===== config.mk =====
export PLATFORM = ihp-sg13g2
export DESIGN_NAME = blake2_msg_pack
export DESIGN_NICKNAME = d
export VERILOG_FILES = /design/src/rtl/blake2_pkg.sv /design/src/rtl/blake2_byte_mask.sv /design/src/rtl/blake2_msg_pack.sv
export SDC_FILE = /design/constraint.sdc
export NUM_CORES = 2
export LEC_CHECK = 0
export ABC_CLOCK_PERIOD_IN_PS = 2350
export BUFFER_PORTS_ARGS = -buffer_cell sg13g2_buf_2
export CAP_MARGIN = 15
export CORE_ASPECT_RATIO = 1.4
export CORE_MARGIN = 25
export CORE_UTILIZATION = 35
export CTS_CLUSTER_DIAMETER = 120
export CTS_CLUSTER_SIZE = 6
export DETAILED_ROUTE_END_ITERATION = 8
export PLACE_DENSITY_LB_ADDON = 0.15
export RECOVER_POWER = 25
export SETUP_SLACK_MARGIN = 0.2
export SLEW_MARGIN = 20
export SYNTH_ARGS = -nofsm -noshare
export SYNTH_HDL_FRONTEND = slang
export SYNTH_SLANG_ARGS = --single-unit

===== constraint.sdc =====
create_clock -name clk -period 2.35 [get_ports clk]
set_input_delay 0.47 -clock clk [delete_from_list [all_inputs] [get_ports clk]]
set_output_delay 0.47 -clock clk [all_outputs]
set_load 0.02 [all_outputs]

===== src/rtl/blake2_pkg.sv =====
// Shared constants and state encoding for the blake2 message packer.
package blake2_pkg;

   localparam int unsigned W_B            = 64;  // blake2b word width
   localparam int unsigned W_S            = 32;  // blake2s word width
   localparam int unsigned BLOCK_WORDS    = 16;
   localparam int unsigned BYTES_PER_WORD = W_B / 8;

   typedef enum logic {
      FILL = 1'b0,
      HOLD = 1'b1
   } state_e;

endpackage


===== src/rtl/blake2_byte_mask.sv =====
// Byte-enable mask for one message word: full word unless it is the last word,
// in which case only bytes below s_bytes_i survive. Counts above W/8 give a full word.
module blake2_byte_mask #(
   parameter int unsigned W  = 64,
   parameter int unsigned BW = $clog2(W / 8) + 1
) (
   input  logic [BW-1:0] s_bytes_i,
   input  logic          s_last_i,
   output logic [W-1:0]  mask_o
);

   // One byte lane per loop step
   always_comb begin
      mask_o = '0;
      for (int k = 0; k < int'(W / 8); k++) begin
         if (!s_last_i || (k < int'(s_bytes_i))) begin
            mask_o[8*k +: 8] = 8'hff;
         end
      end
   end

endmodule


===== src/rtl/blake2_msg_pack.sv =====
// Packs a byte-granular word stream into zero-padded 16-word blake2 blocks with
// running byte offset t and final flag.
// Optional: define BLAKE2_MSG_PACK_ERR_EN to add a sticky err_o for illegal byte counts.
module blake2_msg_pack
   import blake2_pkg::*;
#(
   parameter int unsigned W  = 64,
   parameter int unsigned BW = $clog2(W / 8) + 1
) (
   input  logic                clk,
   input  logic                nreset,
   input  logic                s_valid_i,
   output logic                s_ready_o,
   input  logic [W-1:0]        s_data_i,
   input  logic                s_last_i,
   input  logic [BW-1:0]       s_bytes_i,
   output logic                m_valid_o,
   input  logic                m_ready_i,
   output logic [16*W-1:0]     m_data_o,
   output logic [2*W-1:0]      m_t_o,
`ifdef BLAKE2_MSG_PACK_ERR_EN
   output logic                m_final_o,
   output logic                err_o
`else
   output logic                m_final_o
`endif
);

   localparam int unsigned BPW = W / 8;
   localparam int unsigned IW  = $clog2(BLOCK_WORDS);

   state_e                  state_q;
   logic [IW-1:0]           idx_q;
   logic [2*W-1:0]          t_q;
   logic [16*W-1:0]         buf_q;
   logic                    final_q;

   logic [W-1:0]            mask;
   logic [BW-1:0]           cnt;
   logic                    accept;

   blake2_byte_mask #(
      .W  (W),
      .BW (BW)
   ) u_byte_mask (
      .s_bytes_i (s_bytes_i),
      .s_last_i  (s_last_i),
      .mask_o    (mask)
   );

   assign accept = s_valid_i && (state_q == FILL);

   // Bytes contributed to t by the current word, clamped to a full word
   always_comb begin
      cnt = BW'(BPW);
      if (s_last_i && (s_bytes_i <= BW'(BPW))) begin
         cnt = s_bytes_i;
      end
   end

   // Block assembly FSM: fill words, then hold the block until the core takes it
   always_ff @(posedge clk or negedge nreset) begin
      if (!nreset) begin
         state_q <= FILL;
         idx_q   <= '0;
         t_q     <= '0;
         buf_q   <= '0;
         final_q <= 1'b0;
      end else begin
         unique case (state_q)
            FILL: begin
               if (accept) begin
                  buf_q[int'(idx_q)*W +: W] <= s_data_i & mask;
                  t_q <= t_q + (2*W)'(cnt);
                  if ((idx_q == IW'(BLOCK_WORDS - 1)) || s_last_i) begin
                     state_q <= HOLD;
                     final_q <= s_last_i;
                  end else begin
                     idx_q <= idx_q + 1'b1;
                  end
               end
            end
            HOLD: begin
               if (m_ready_i) begin
                  // Clearing here is what zero-pads the next block
                  buf_q   <= '0;
                  idx_q   <= '0;
                  state_q <= FILL;
                  if (final_q) begin
                     t_q     <= '0;
                     final_q <= 1'b0;
                  end
               end
            end
            default: state_q <= FILL;
         endcase
      end
   end

   assign s_ready_o = (state_q == FILL);
   assign m_valid_o = (state_q == HOLD);
   assign m_data_o  = buf_q;
   assign m_t_o     = t_q;
   assign m_final_o = final_q;

`ifdef BLAKE2_MSG_PACK_ERR_EN
   logic err_q;

   // Sticky flag for an oversize count, or a zero count that is not a whole empty message
   always_ff @(posedge clk or negedge nreset) begin
      if (!nreset) begin
         err_q <= 1'b0;
      end else if (accept && s_last_i &&
                   ((s_bytes_i > BW'(BPW)) ||
                    ((s_bytes_i == '0) && ((idx_q != '0) || (t_q != '0))))) begin
         err_q <= 1'b1;
      end
   end

   assign err_o = err_q;
`endif

endmodule

===== ihp-sg13g2_excerpts/config.mk =====
# Some lines of ihp-sg13g2/config.mk
# The design's config.mk overrides what is set with ?=.
export DONT_USE_CELLS += \
sg13g2_lgcp_1 \
sg13g2_sighold \
sg13g2_slgcp_1 \
sg13g2_dfrbp_2
export IO_PLACER_V ?= Metal2
export IO_PLACER_H ?= Metal3
export MIN_ROUTING_LAYER    ?= Metal2
export MAX_ROUTING_LAYER    ?= Metal5

===== ihp-sg13g2_excerpts/tech.lef =====
# Some lines of ihp-sg13g2/lef/sg13g2_tech.lef
LAYER Metal1
  TYPE ROUTING ;
  DIRECTION HORIZONTAL ;
  PITCH 0.42 ;
  WIDTH 0.16 ;
END Metal1
LAYER Metal2
  TYPE ROUTING ;
  DIRECTION VERTICAL ;
  PITCH 0.48 ;
  WIDTH 0.20 ;
END Metal2
LAYER Metal3
  TYPE ROUTING ;
  DIRECTION HORIZONTAL ;
  PITCH 0.42 ;
  WIDTH 0.20 ;
END Metal3
LAYER Metal4
  TYPE ROUTING ;
  DIRECTION VERTICAL ;
  PITCH 0.48 ;
  WIDTH 0.20 ;
END Metal4
LAYER Metal5
  TYPE ROUTING ;
  DIRECTION HORIZONTAL ;
  PITCH 0.42 ;
  WIDTH 0.20 ;
END Metal5
# Some lines of ihp-sg13g2/lef/sg13g2_stdcell.lef
SITE CoreSite
  CLASS CORE ;
  SIZE 0.48 BY 3.78 ;
END CoreSite

===== ihp-sg13g2_excerpts/setRC.tcl =====
# Some lines of ihp-sg13g2/setRC.tcl
# Resistance in kohm and capacitance in pF, per um of wire. Final timing uses extracted values instead.
set_layer_rc -layer Metal2 -resistance 2.53519E-03 -capacitance 1.69121E-04
set_layer_rc -layer Metal3 -resistance 1.54329E-03 -capacitance 1.82832E-04
set_layer_rc -layer Metal4 -resistance 6.31424E-04 -capacitance 1.66454E-04
set_layer_rc -layer Metal5 -resistance 6.84051E-04 -capacitance 8.57431E-05
set_wire_rc -signal -resistance 2.07259E-03 -capacitance 1.73072E-04
set_wire_rc -clock -resistance 2.48603E-03 -capacitance 1.44812E-04

===== ihp-sg13g2_excerpts/cells.lib =====
/* Parts of the Liberty data used for synthesis and timing (excerpt, values as in the source). It
   holds, for a selection of cell families, the type with the most total area after synthesis. It
   also covers part of the worst setup path after layout. Some of that path's arcs have their delay
   table, in full. Other cells, attributes and tables are omitted. */
/* ihp-sg13g2/lib/sg13g2_stdcell_typ_1p20V_25C.lib */
library (sg13g2_stdcell_typ_1p20V_25C) {
  delay_model : table_lookup;
  capacitive_load_unit (1,pf);
  leakage_power_unit : "1pW";
  time_unit : "1ns";
  voltage_unit : "1V";
  input_threshold_pct_fall : 50;
  input_threshold_pct_rise : 50;
  nom_temperature : 25;
  nom_voltage : 1.2;
  output_threshold_pct_fall : 50;
  output_threshold_pct_rise : 50;
  slew_lower_threshold_pct_fall : 20;
  slew_lower_threshold_pct_rise : 20;
  slew_upper_threshold_pct_fall : 80;
  slew_upper_threshold_pct_rise : 80;
  operating_conditions (sg13g2_stdcell_typ_1p20V_25C) {
    process : 1;
    temperature : 25;
    voltage : 1.2;
  }
  lu_table_template (TIMING_DELAY_7x7ds1) {
    variable_1 : input_net_transition;
    variable_2 : total_output_net_capacitance;
  }
  cell (sg13g2_buf_1) {
    area : 7.2576;
    cell_leakage_power : 110.317;
    pin (X) {
      direction : "output";
      function : "A";
      max_capacitance : 0.3;
    }
    pin (A) {
      direction : "input";
      capacitance : 0.00226339;
    }
  }
  cell (sg13g2_dfrbpq_1) {
    area : 48.9888;
    cell_leakage_power : 510.516;
    pin (Q) {
      direction : "output";
      function : "IQ";
      max_capacitance : 0.3;
    }
    pin (CLK) {
      direction : "input";
      capacitance : 0.00276968;
    }
    pin (D) {
      direction : "input";
      capacitance : 0.00141962;
    }
    pin (RESET_B) {
      direction : "input";
      capacitance : 0.00508666;
    }
    ff (IQ,IQN) {
      clear : "RESET_B'";
      clocked_on : "CLK";
      next_state : "D";
    }
  }
  cell (sg13g2_nand3_1) {
    area : 9.072;
    cell_leakage_power : 87.1848;
    pin (Y) {
      direction : "output";
      function : "!(A*B*C)";
      max_capacitance : 0.3;
    }
    pin (A) {
      direction : "input";
      capacitance : 0.00287977;
    }
    pin (B) {
      direction : "input";
      capacitance : 0.00300949;
    }
    pin (C) {
      direction : "input";
      capacitance : 0.00297917;
    }
  }
  cell (sg13g2_nor4_2) {
    area : 21.7728;
    pin (Y) {
      direction : "output";
      function : "!(A+B+C+D)";
      max_capacitance : 0.6;
      timing () {
        related_pin : "B";
        timing_sense : negative_unate;
        timing_type : combinational;
        cell_rise (TIMING_DELAY_7x7ds1) {
          index_1 ("0.0186, 0.0966, 0.174, 0.3294, 0.6408, 1.263, 2.5074");
          index_2 ("0.001, 0.0468, 0.078, 0.1296, 0.216, 0.36, 0.6");
          values ( \
            "0.106402, 0.381209, 0.565723, 0.870422, 1.38039, 2.23012, 3.64633", \
            "0.131772, 0.407908, 0.592791, 0.898184, 1.40872, 2.25888, 3.6756", \
            "0.148284, 0.429142, 0.614416, 0.91995, 1.43094, 2.28123, 3.69725", \
            "0.171035, 0.469407, 0.655678, 0.961455, 1.47611, 2.32276, 3.73989", \
            "0.198486, 0.541047, 0.735455, 1.04524, 1.55715, 2.40812, 3.82583", \
            "0.229612, 0.652975, 0.869757, 1.19948, 1.724, 2.5772, 3.99471", \
            "0.283305, 0.82364, 1.08197, 1.45514, 2.02385, 2.90841, 4.33699" \
          );
        }
      }
    }
    pin (A) {
      direction : "input";
      capacitance : 0.00575888;
    }
    pin (B) {
      direction : "input";
      capacitance : 0.00571716;
    }
    pin (C) {
      direction : "input";
      capacitance : 0.00567206;
    }
    pin (D) {
      direction : "input";
      capacitance : 0.00553397;
    }
  }
  cell (sg13g2_o21ai_1) {
    area : 9.072;
    cell_leakage_power : 126.64;
    pin (Y) {
      direction : "output";
      function : "!((A1+A2)*B1)";
      max_capacitance : 0.3;
    }
    pin (A1) {
      direction : "input";
      capacitance : 0.00337155;
    }
    pin (A2) {
      direction : "input";
      capacitance : 0.0033406;
    }
    pin (B1) {
      direction : "input";
      capacitance : 0.00320963;
    }
  }
  cell (sg13g2_or4_1) {
    area : 14.5152;
    pin (X) {
      direction : "output";
      function : "(A+B+C+D)";
      max_capacitance : 0.3;
      timing () {
        related_pin : "C";
        timing_sense : positive_unate;
        timing_type : combinational;
        cell_fall (TIMING_DELAY_7x7ds1) {
          index_1 ("0.0186, 0.0966, 0.174, 0.3294, 0.6408, 1.263, 2.5074");
          index_2 ("0.001, 0.0234, 0.039, 0.0648, 0.108, 0.18, 0.3");
          values ( \
            "0.166238, 0.252877, 0.294672, 0.356589, 0.454799, 0.615515, 0.882243", \
            "0.191865, 0.279143, 0.320768, 0.382448, 0.481033, 0.642073, 0.908289", \
            "0.213231, 0.301363, 0.343039, 0.405562, 0.50387, 0.664672, 0.931329", \
            "0.247228, 0.338341, 0.380683, 0.443769, 0.542969, 0.704174, 0.971078", \
            "0.297217, 0.393971, 0.437515, 0.501449, 0.600507, 0.762731, 1.03029", \
            "0.365647, 0.474943, 0.520786, 0.586176, 0.686071, 0.84759, 1.11574", \
            "0.463388, 0.592386, 0.643482, 0.712625, 0.816076, 0.978397, 1.24595" \
          );
        }
      }
    }
    pin (A) {
      direction : "input";
      capacitance : 0.00258785;
    }
    pin (B) {
      direction : "input";
      capacitance : 0.00249715;
    }
    pin (C) {
      direction : "input";
      capacitance : 0.00246439;
    }
    pin (D) {
      direction : "input";
      capacitance : 0.00238229;
    }
  }
}

Use of the excerpt's cells after synthesis
Cells by type
  dfrbpq_1: count 1158, area of all instances 56729.0 um2
  o21ai_1: count 1000, area of all instances 9072.0 um2
  nand3_1: count 781, area of all instances 7085.2 um2
  buf_1: count 447, area of all instances 3244.1 um2
  nor4_2: count 10, area of all instances 217.7 um2
  or4_1: count 5, area of all instances 72.6 um2
  other types (26): count 1297, area of all instances 12001.9 um2
  all cells: count 4698, area of all instances 88422.6 um2

Slew, load and delay along the final worst setup path
With extracted wires. A load is pins plus wire; the timer also models wire resistance, so a delay can differ from the table's value at that load.
Launch
  path kind: reg2reg
  clock arrival at the launching flip-flop: 0.4324 ns
Arcs
  dfrbpq_1: arc CLK -> Q, transitions rise -> rise, input wire delay 0.0000 ns, input slew 0.0224 ns, fanout 7, load 0.0505 pF, arc delay 0.2980 ns
  nand4_1: arc D -> Y, transitions rise -> fall, input wire delay 0.0016 ns, input slew 0.2092 ns, fanout 1, load 0.0058 pF, arc delay 0.1733 ns
  buf_1: arc A -> X, transitions fall -> fall, input wire delay 0.0001 ns, input slew 0.1084 ns, fanout 5, load 0.0496 pF, arc delay 0.2032 ns
  nor4_2: arc B -> Y, transitions fall -> rise, input wire delay 0.0008 ns, input slew 0.1580 ns, fanout 2, load 0.0118 pF, arc delay 0.2111 ns
  nand3b_1: arc C -> Y, transitions rise -> fall, input wire delay 0.0002 ns, input slew 0.1760 ns, fanout 1, load 0.0047 pF, arc delay 0.1270 ns
  buf_4: arc A -> X, transitions fall -> fall, input wire delay 0.0000 ns, input slew 0.0749 ns, fanout 3, load 0.0242 pF, arc delay 0.1055 ns
  or4_1: arc C -> X, transitions fall -> fall, input wire delay 0.0008 ns, input slew 0.0338 ns, fanout 3, load 0.0154 pF, arc delay 0.2270 ns
  buf_4: arc A -> X, transitions fall -> fall, input wire delay 0.0002 ns, input slew 0.0836 ns, fanout 8, load 0.0768 pF, arc delay 0.1433 ns
  buf_1: arc A -> X, transitions fall -> fall, input wire delay 0.0062 ns, input slew 0.0759 ns, fanout 4, load 0.0150 pF, arc delay 0.1120 ns
  nor3_1: arc B -> Y, transitions fall -> rise, input wire delay 0.0001 ns, input slew 0.0557 ns, fanout 1, load 0.0085 pF, arc delay 0.1508 ns
  mux2_1: arc S -> X, transitions rise -> fall, input wire delay 0.0001 ns, input slew 0.1538 ns, fanout 1, load 0.0027 pF, arc delay 0.1927 ns
End of the path
  data arrival time: 2.3862 ns
  required time: 2.6744 ns
  setup slack: 0.2882 ns

==> results.md <==
- Slew Limit Fails: 0
- P&R area growth vs syn: 29.6%
- Largest net degree at the start of global routing: 17
- Nets: 6,670
- Synth top area share: 64.2%
- CP Class: register to register
- Total Routing Usage GR: 13.5%
- I/O pin total: about 1.2k
- Clock Latency Late Sink: around 0.45 ns
- Failing checks: max-fanout violations
- Synth cell types: 32
- Setup violators final: 0
- Tap cells: 0
- Die height: ~640 microns
- Cts hold-fix bufs: 0
- Remaining Overflow, GRT: 0
- Antenna violations before repair: 4
- Slew @ Worst Pin: just under 0.6 ns
- Full die area: 306,000 sq um
- Min-delay src: s_data_i[0]
- Clock sink count: 1,158
- Wire per inst: roughly 50 microns
- TritonCTS clock tree: built
- Mean Syn Cell Area: 18.8 sq um
- Root Driver: buf_16
- Pwr/cell area: around 500 nW/um^2
- Final wirelength: 332,000 microns
- Starting density of the core: 35.3%
- Peak supply drop: approximately 13 mV
- CTS buffer count: approximately 240
- Clock H-tree levels: 5
- Worst Path Max Fanout: 8
- TritonRoute pass-1 iters: 5
- Worst hold slack: 0.247 ns
- Synthesized flop and latch total: 1,158
- Vias after detailed routing: 44.8k
- Clock skew: around 0.018 ns
- Final critical-path share of the clock period: 87.7%
- Die X: 475 microns
- Core Area: approximately 250,000 sq um
- First-pass GRT wire length: between 400,000 and 500,000 microns
- Leak Pwr: 9250 nW
- Filler cells: 14.8k
- Syn Std Cell Area: between 80,000 and 90,000 sq um
- Crit. Startpoint: m_t_o[42]
- Number of vias per cell: approximately 6.8
- Fmax: 485 MHz
- Headroom to the max-slew limit: between 70% and 80%
- Area leader, netlist: dfrbpq_1
- Input/output buffers: ~1.2k
- Synth top area cells: dfrbpq_1 (64%), o21ai_1 (10%), nand3_1 (8.0%)
- Layout cell share with drive strength beyond 1: around a quarter
- Status: finished with violations
- DRC Markers: 0
- Unrepaired setup endpoints after global routing: false
- Maximum buffer depth of the clock tree: 4
- WP data arrival: 2.39 ns
- Setup TNS: 0 ns
- DP Cell Count: 6,345
- Placer Congestion: just under 0.7
- # rows: 156
- Worst min path class: input port to register
- Pins over their fanout limit: 1
- Non-Filler Instances: 6,600
- Final ANT Viol Nets: 0
- Fin crit period: just over 2 ns
- DP HPWL: roughly 280,000 microns
- Iter 0 DRT Violations: 3,248
- Ys Warns: 1
- Worst R2R Start: m_t_o[42]
- Mapped Cells: 4,698
- Clock slew at reported path FFs: 0.02 ns
- Number of global-route vias before repair: 45.0k
- Crit. End Element: register
- Final Hold Vio Count: 0
- Crit path required time: between 2 and 3 ns
- Critical Path Start Type: register
- Sequential fraction of the synthesis area: 64.2%
- Net count after synthesis: 4,771
- Max Cap Violations: 0
==> synth_stat cells, drive strengths merged <==
master,number
a21o,70
nor2b,7
nand4,61
nor3,117
nand3,781
nand3b,3
a22oi,9
nand2b,15
nand2,424
inv,65
o21ai,1000
or3,9
or4,5
buf,568
and4,22
a221oi,22
mux2,43
dfrbpq,1158
nor4,41
and2,56
a21oi,41
and3,17
or2,11
nor2,120
xor2,9
xnor2,24
==> worst max-delay path, cell delays in order (launching register included) <==
cell,delay [ns]
dfrbpq_1,0.30
nand4_1,0.17
buf_1,0.20
nor4_2,0.21
nand3b_1,0.13
buf_4,0.11
or4_1,0.23
buf_4,0.14
buf_1,0.11
nor3_1,0.15
mux2_1,0.19
==> report_power, final <==
group	switching, W	internal [W]
Clock	0.00697	0.0151
Combinational	0.00432	0.00175
Sequential	0.000694	0.0285
==> final cells by class <==
cell class	instances	area, sq um	share of cell area, %
clock buffers	245	11100	9.70
inverters	65	354	0.309
multi-input cells	2907	27000	23.5
diodes	1	5.44	0.00475
clock inverters	2	18.1	0.0158
flip-flops and latches	1158	56700	49.5
repair buffers	2222	19400	16.9
==> cells by family after synthesis <==
family | synth area share (%)
AOI/OAI and AO/OA | 12.2
xor gates and xnor gates | 0.542
buffers and inverters | 5.40
DFF | 64.2
muxes | 0.882
and+or+nand+nor | 16.9
==> flip-flops by register name, summed over array words and instances (netlist names) <==
register,cells
m_data_o,1024
m_t_o,128
idx_q,4
m_final_o,1
m_valid_o,1
==> metrics by stage <==
step | total power, W | util (%) | cell area (sq um) | setup WS [ns]
CTS | 0.0575 | 45.8 | 115000 | 0.211
global placement | 0.0355 | 41.4 | 104000 | 0.212
floorplan | 0.0318 | - | 88400 | 0.538
finish | 0.0574 | 45.8 | 115000 | 0.288
detailed placement | 0.0356 | 41.4 | 104000 | 0.181
global route | 0.0588 | 45.8 | 115000 | 0.205
==> path summary, 6_finish.rpt <==
kind | to | slack (ns) | cells after the start
max reg2reg | m_t_o[90] | 0.29 | 10
min in group asynchronous | m_data_o[24] | 0.55 | 1
max | m_t_o[90] | 0.29 | 10
min | m_data_o[0] | 0.25 | 3
max in group asynchronous | m_t_o[51] | 0.44 | 6
min reg2reg | m_data_o[706] | 0.28 | 2
==> cells in the final DEF (no fill, tap or decap), types with 55 or more instances in the layout <==
| master | n |
|---|---|
| a21o_1 | 70 |
| and2_1 | 56 |
| buf_1 | 834 |
| buf_16 | 246 |
| buf_2 | 1303 |
| buf_4 | 55 |
| dfrbpq_1 | 1158 |
| inv_1 | 65 |
| nand2_1 | 423 |
| nand3_1 | 781 |
| nand4_1 | 61 |
| nor2_1 | 118 |
| nor3_1 | 113 |
| o21ai_1 | 1000 |
==> timing repair <==
| item | 4_1_cts | 5_1_grt |
|---|---|---|
| endpoints found under the setup margin | 3 | 23 |
| pin swaps | 1 | 3 |
| gates resized for setup | 0 | 6 |
| setup buffers | 2 | 5 |
==> routing by layer <==
metal	share of wire (%)	wire length [microns]	GRT usage, %
Metal2	49	162000	31.4
Metal5	0.20	656	0.0632
Metal3	47	155000	22.6
Metal4	4.1	13700	0.729
No activity file was read; power rests on OpenSTA's default activity.
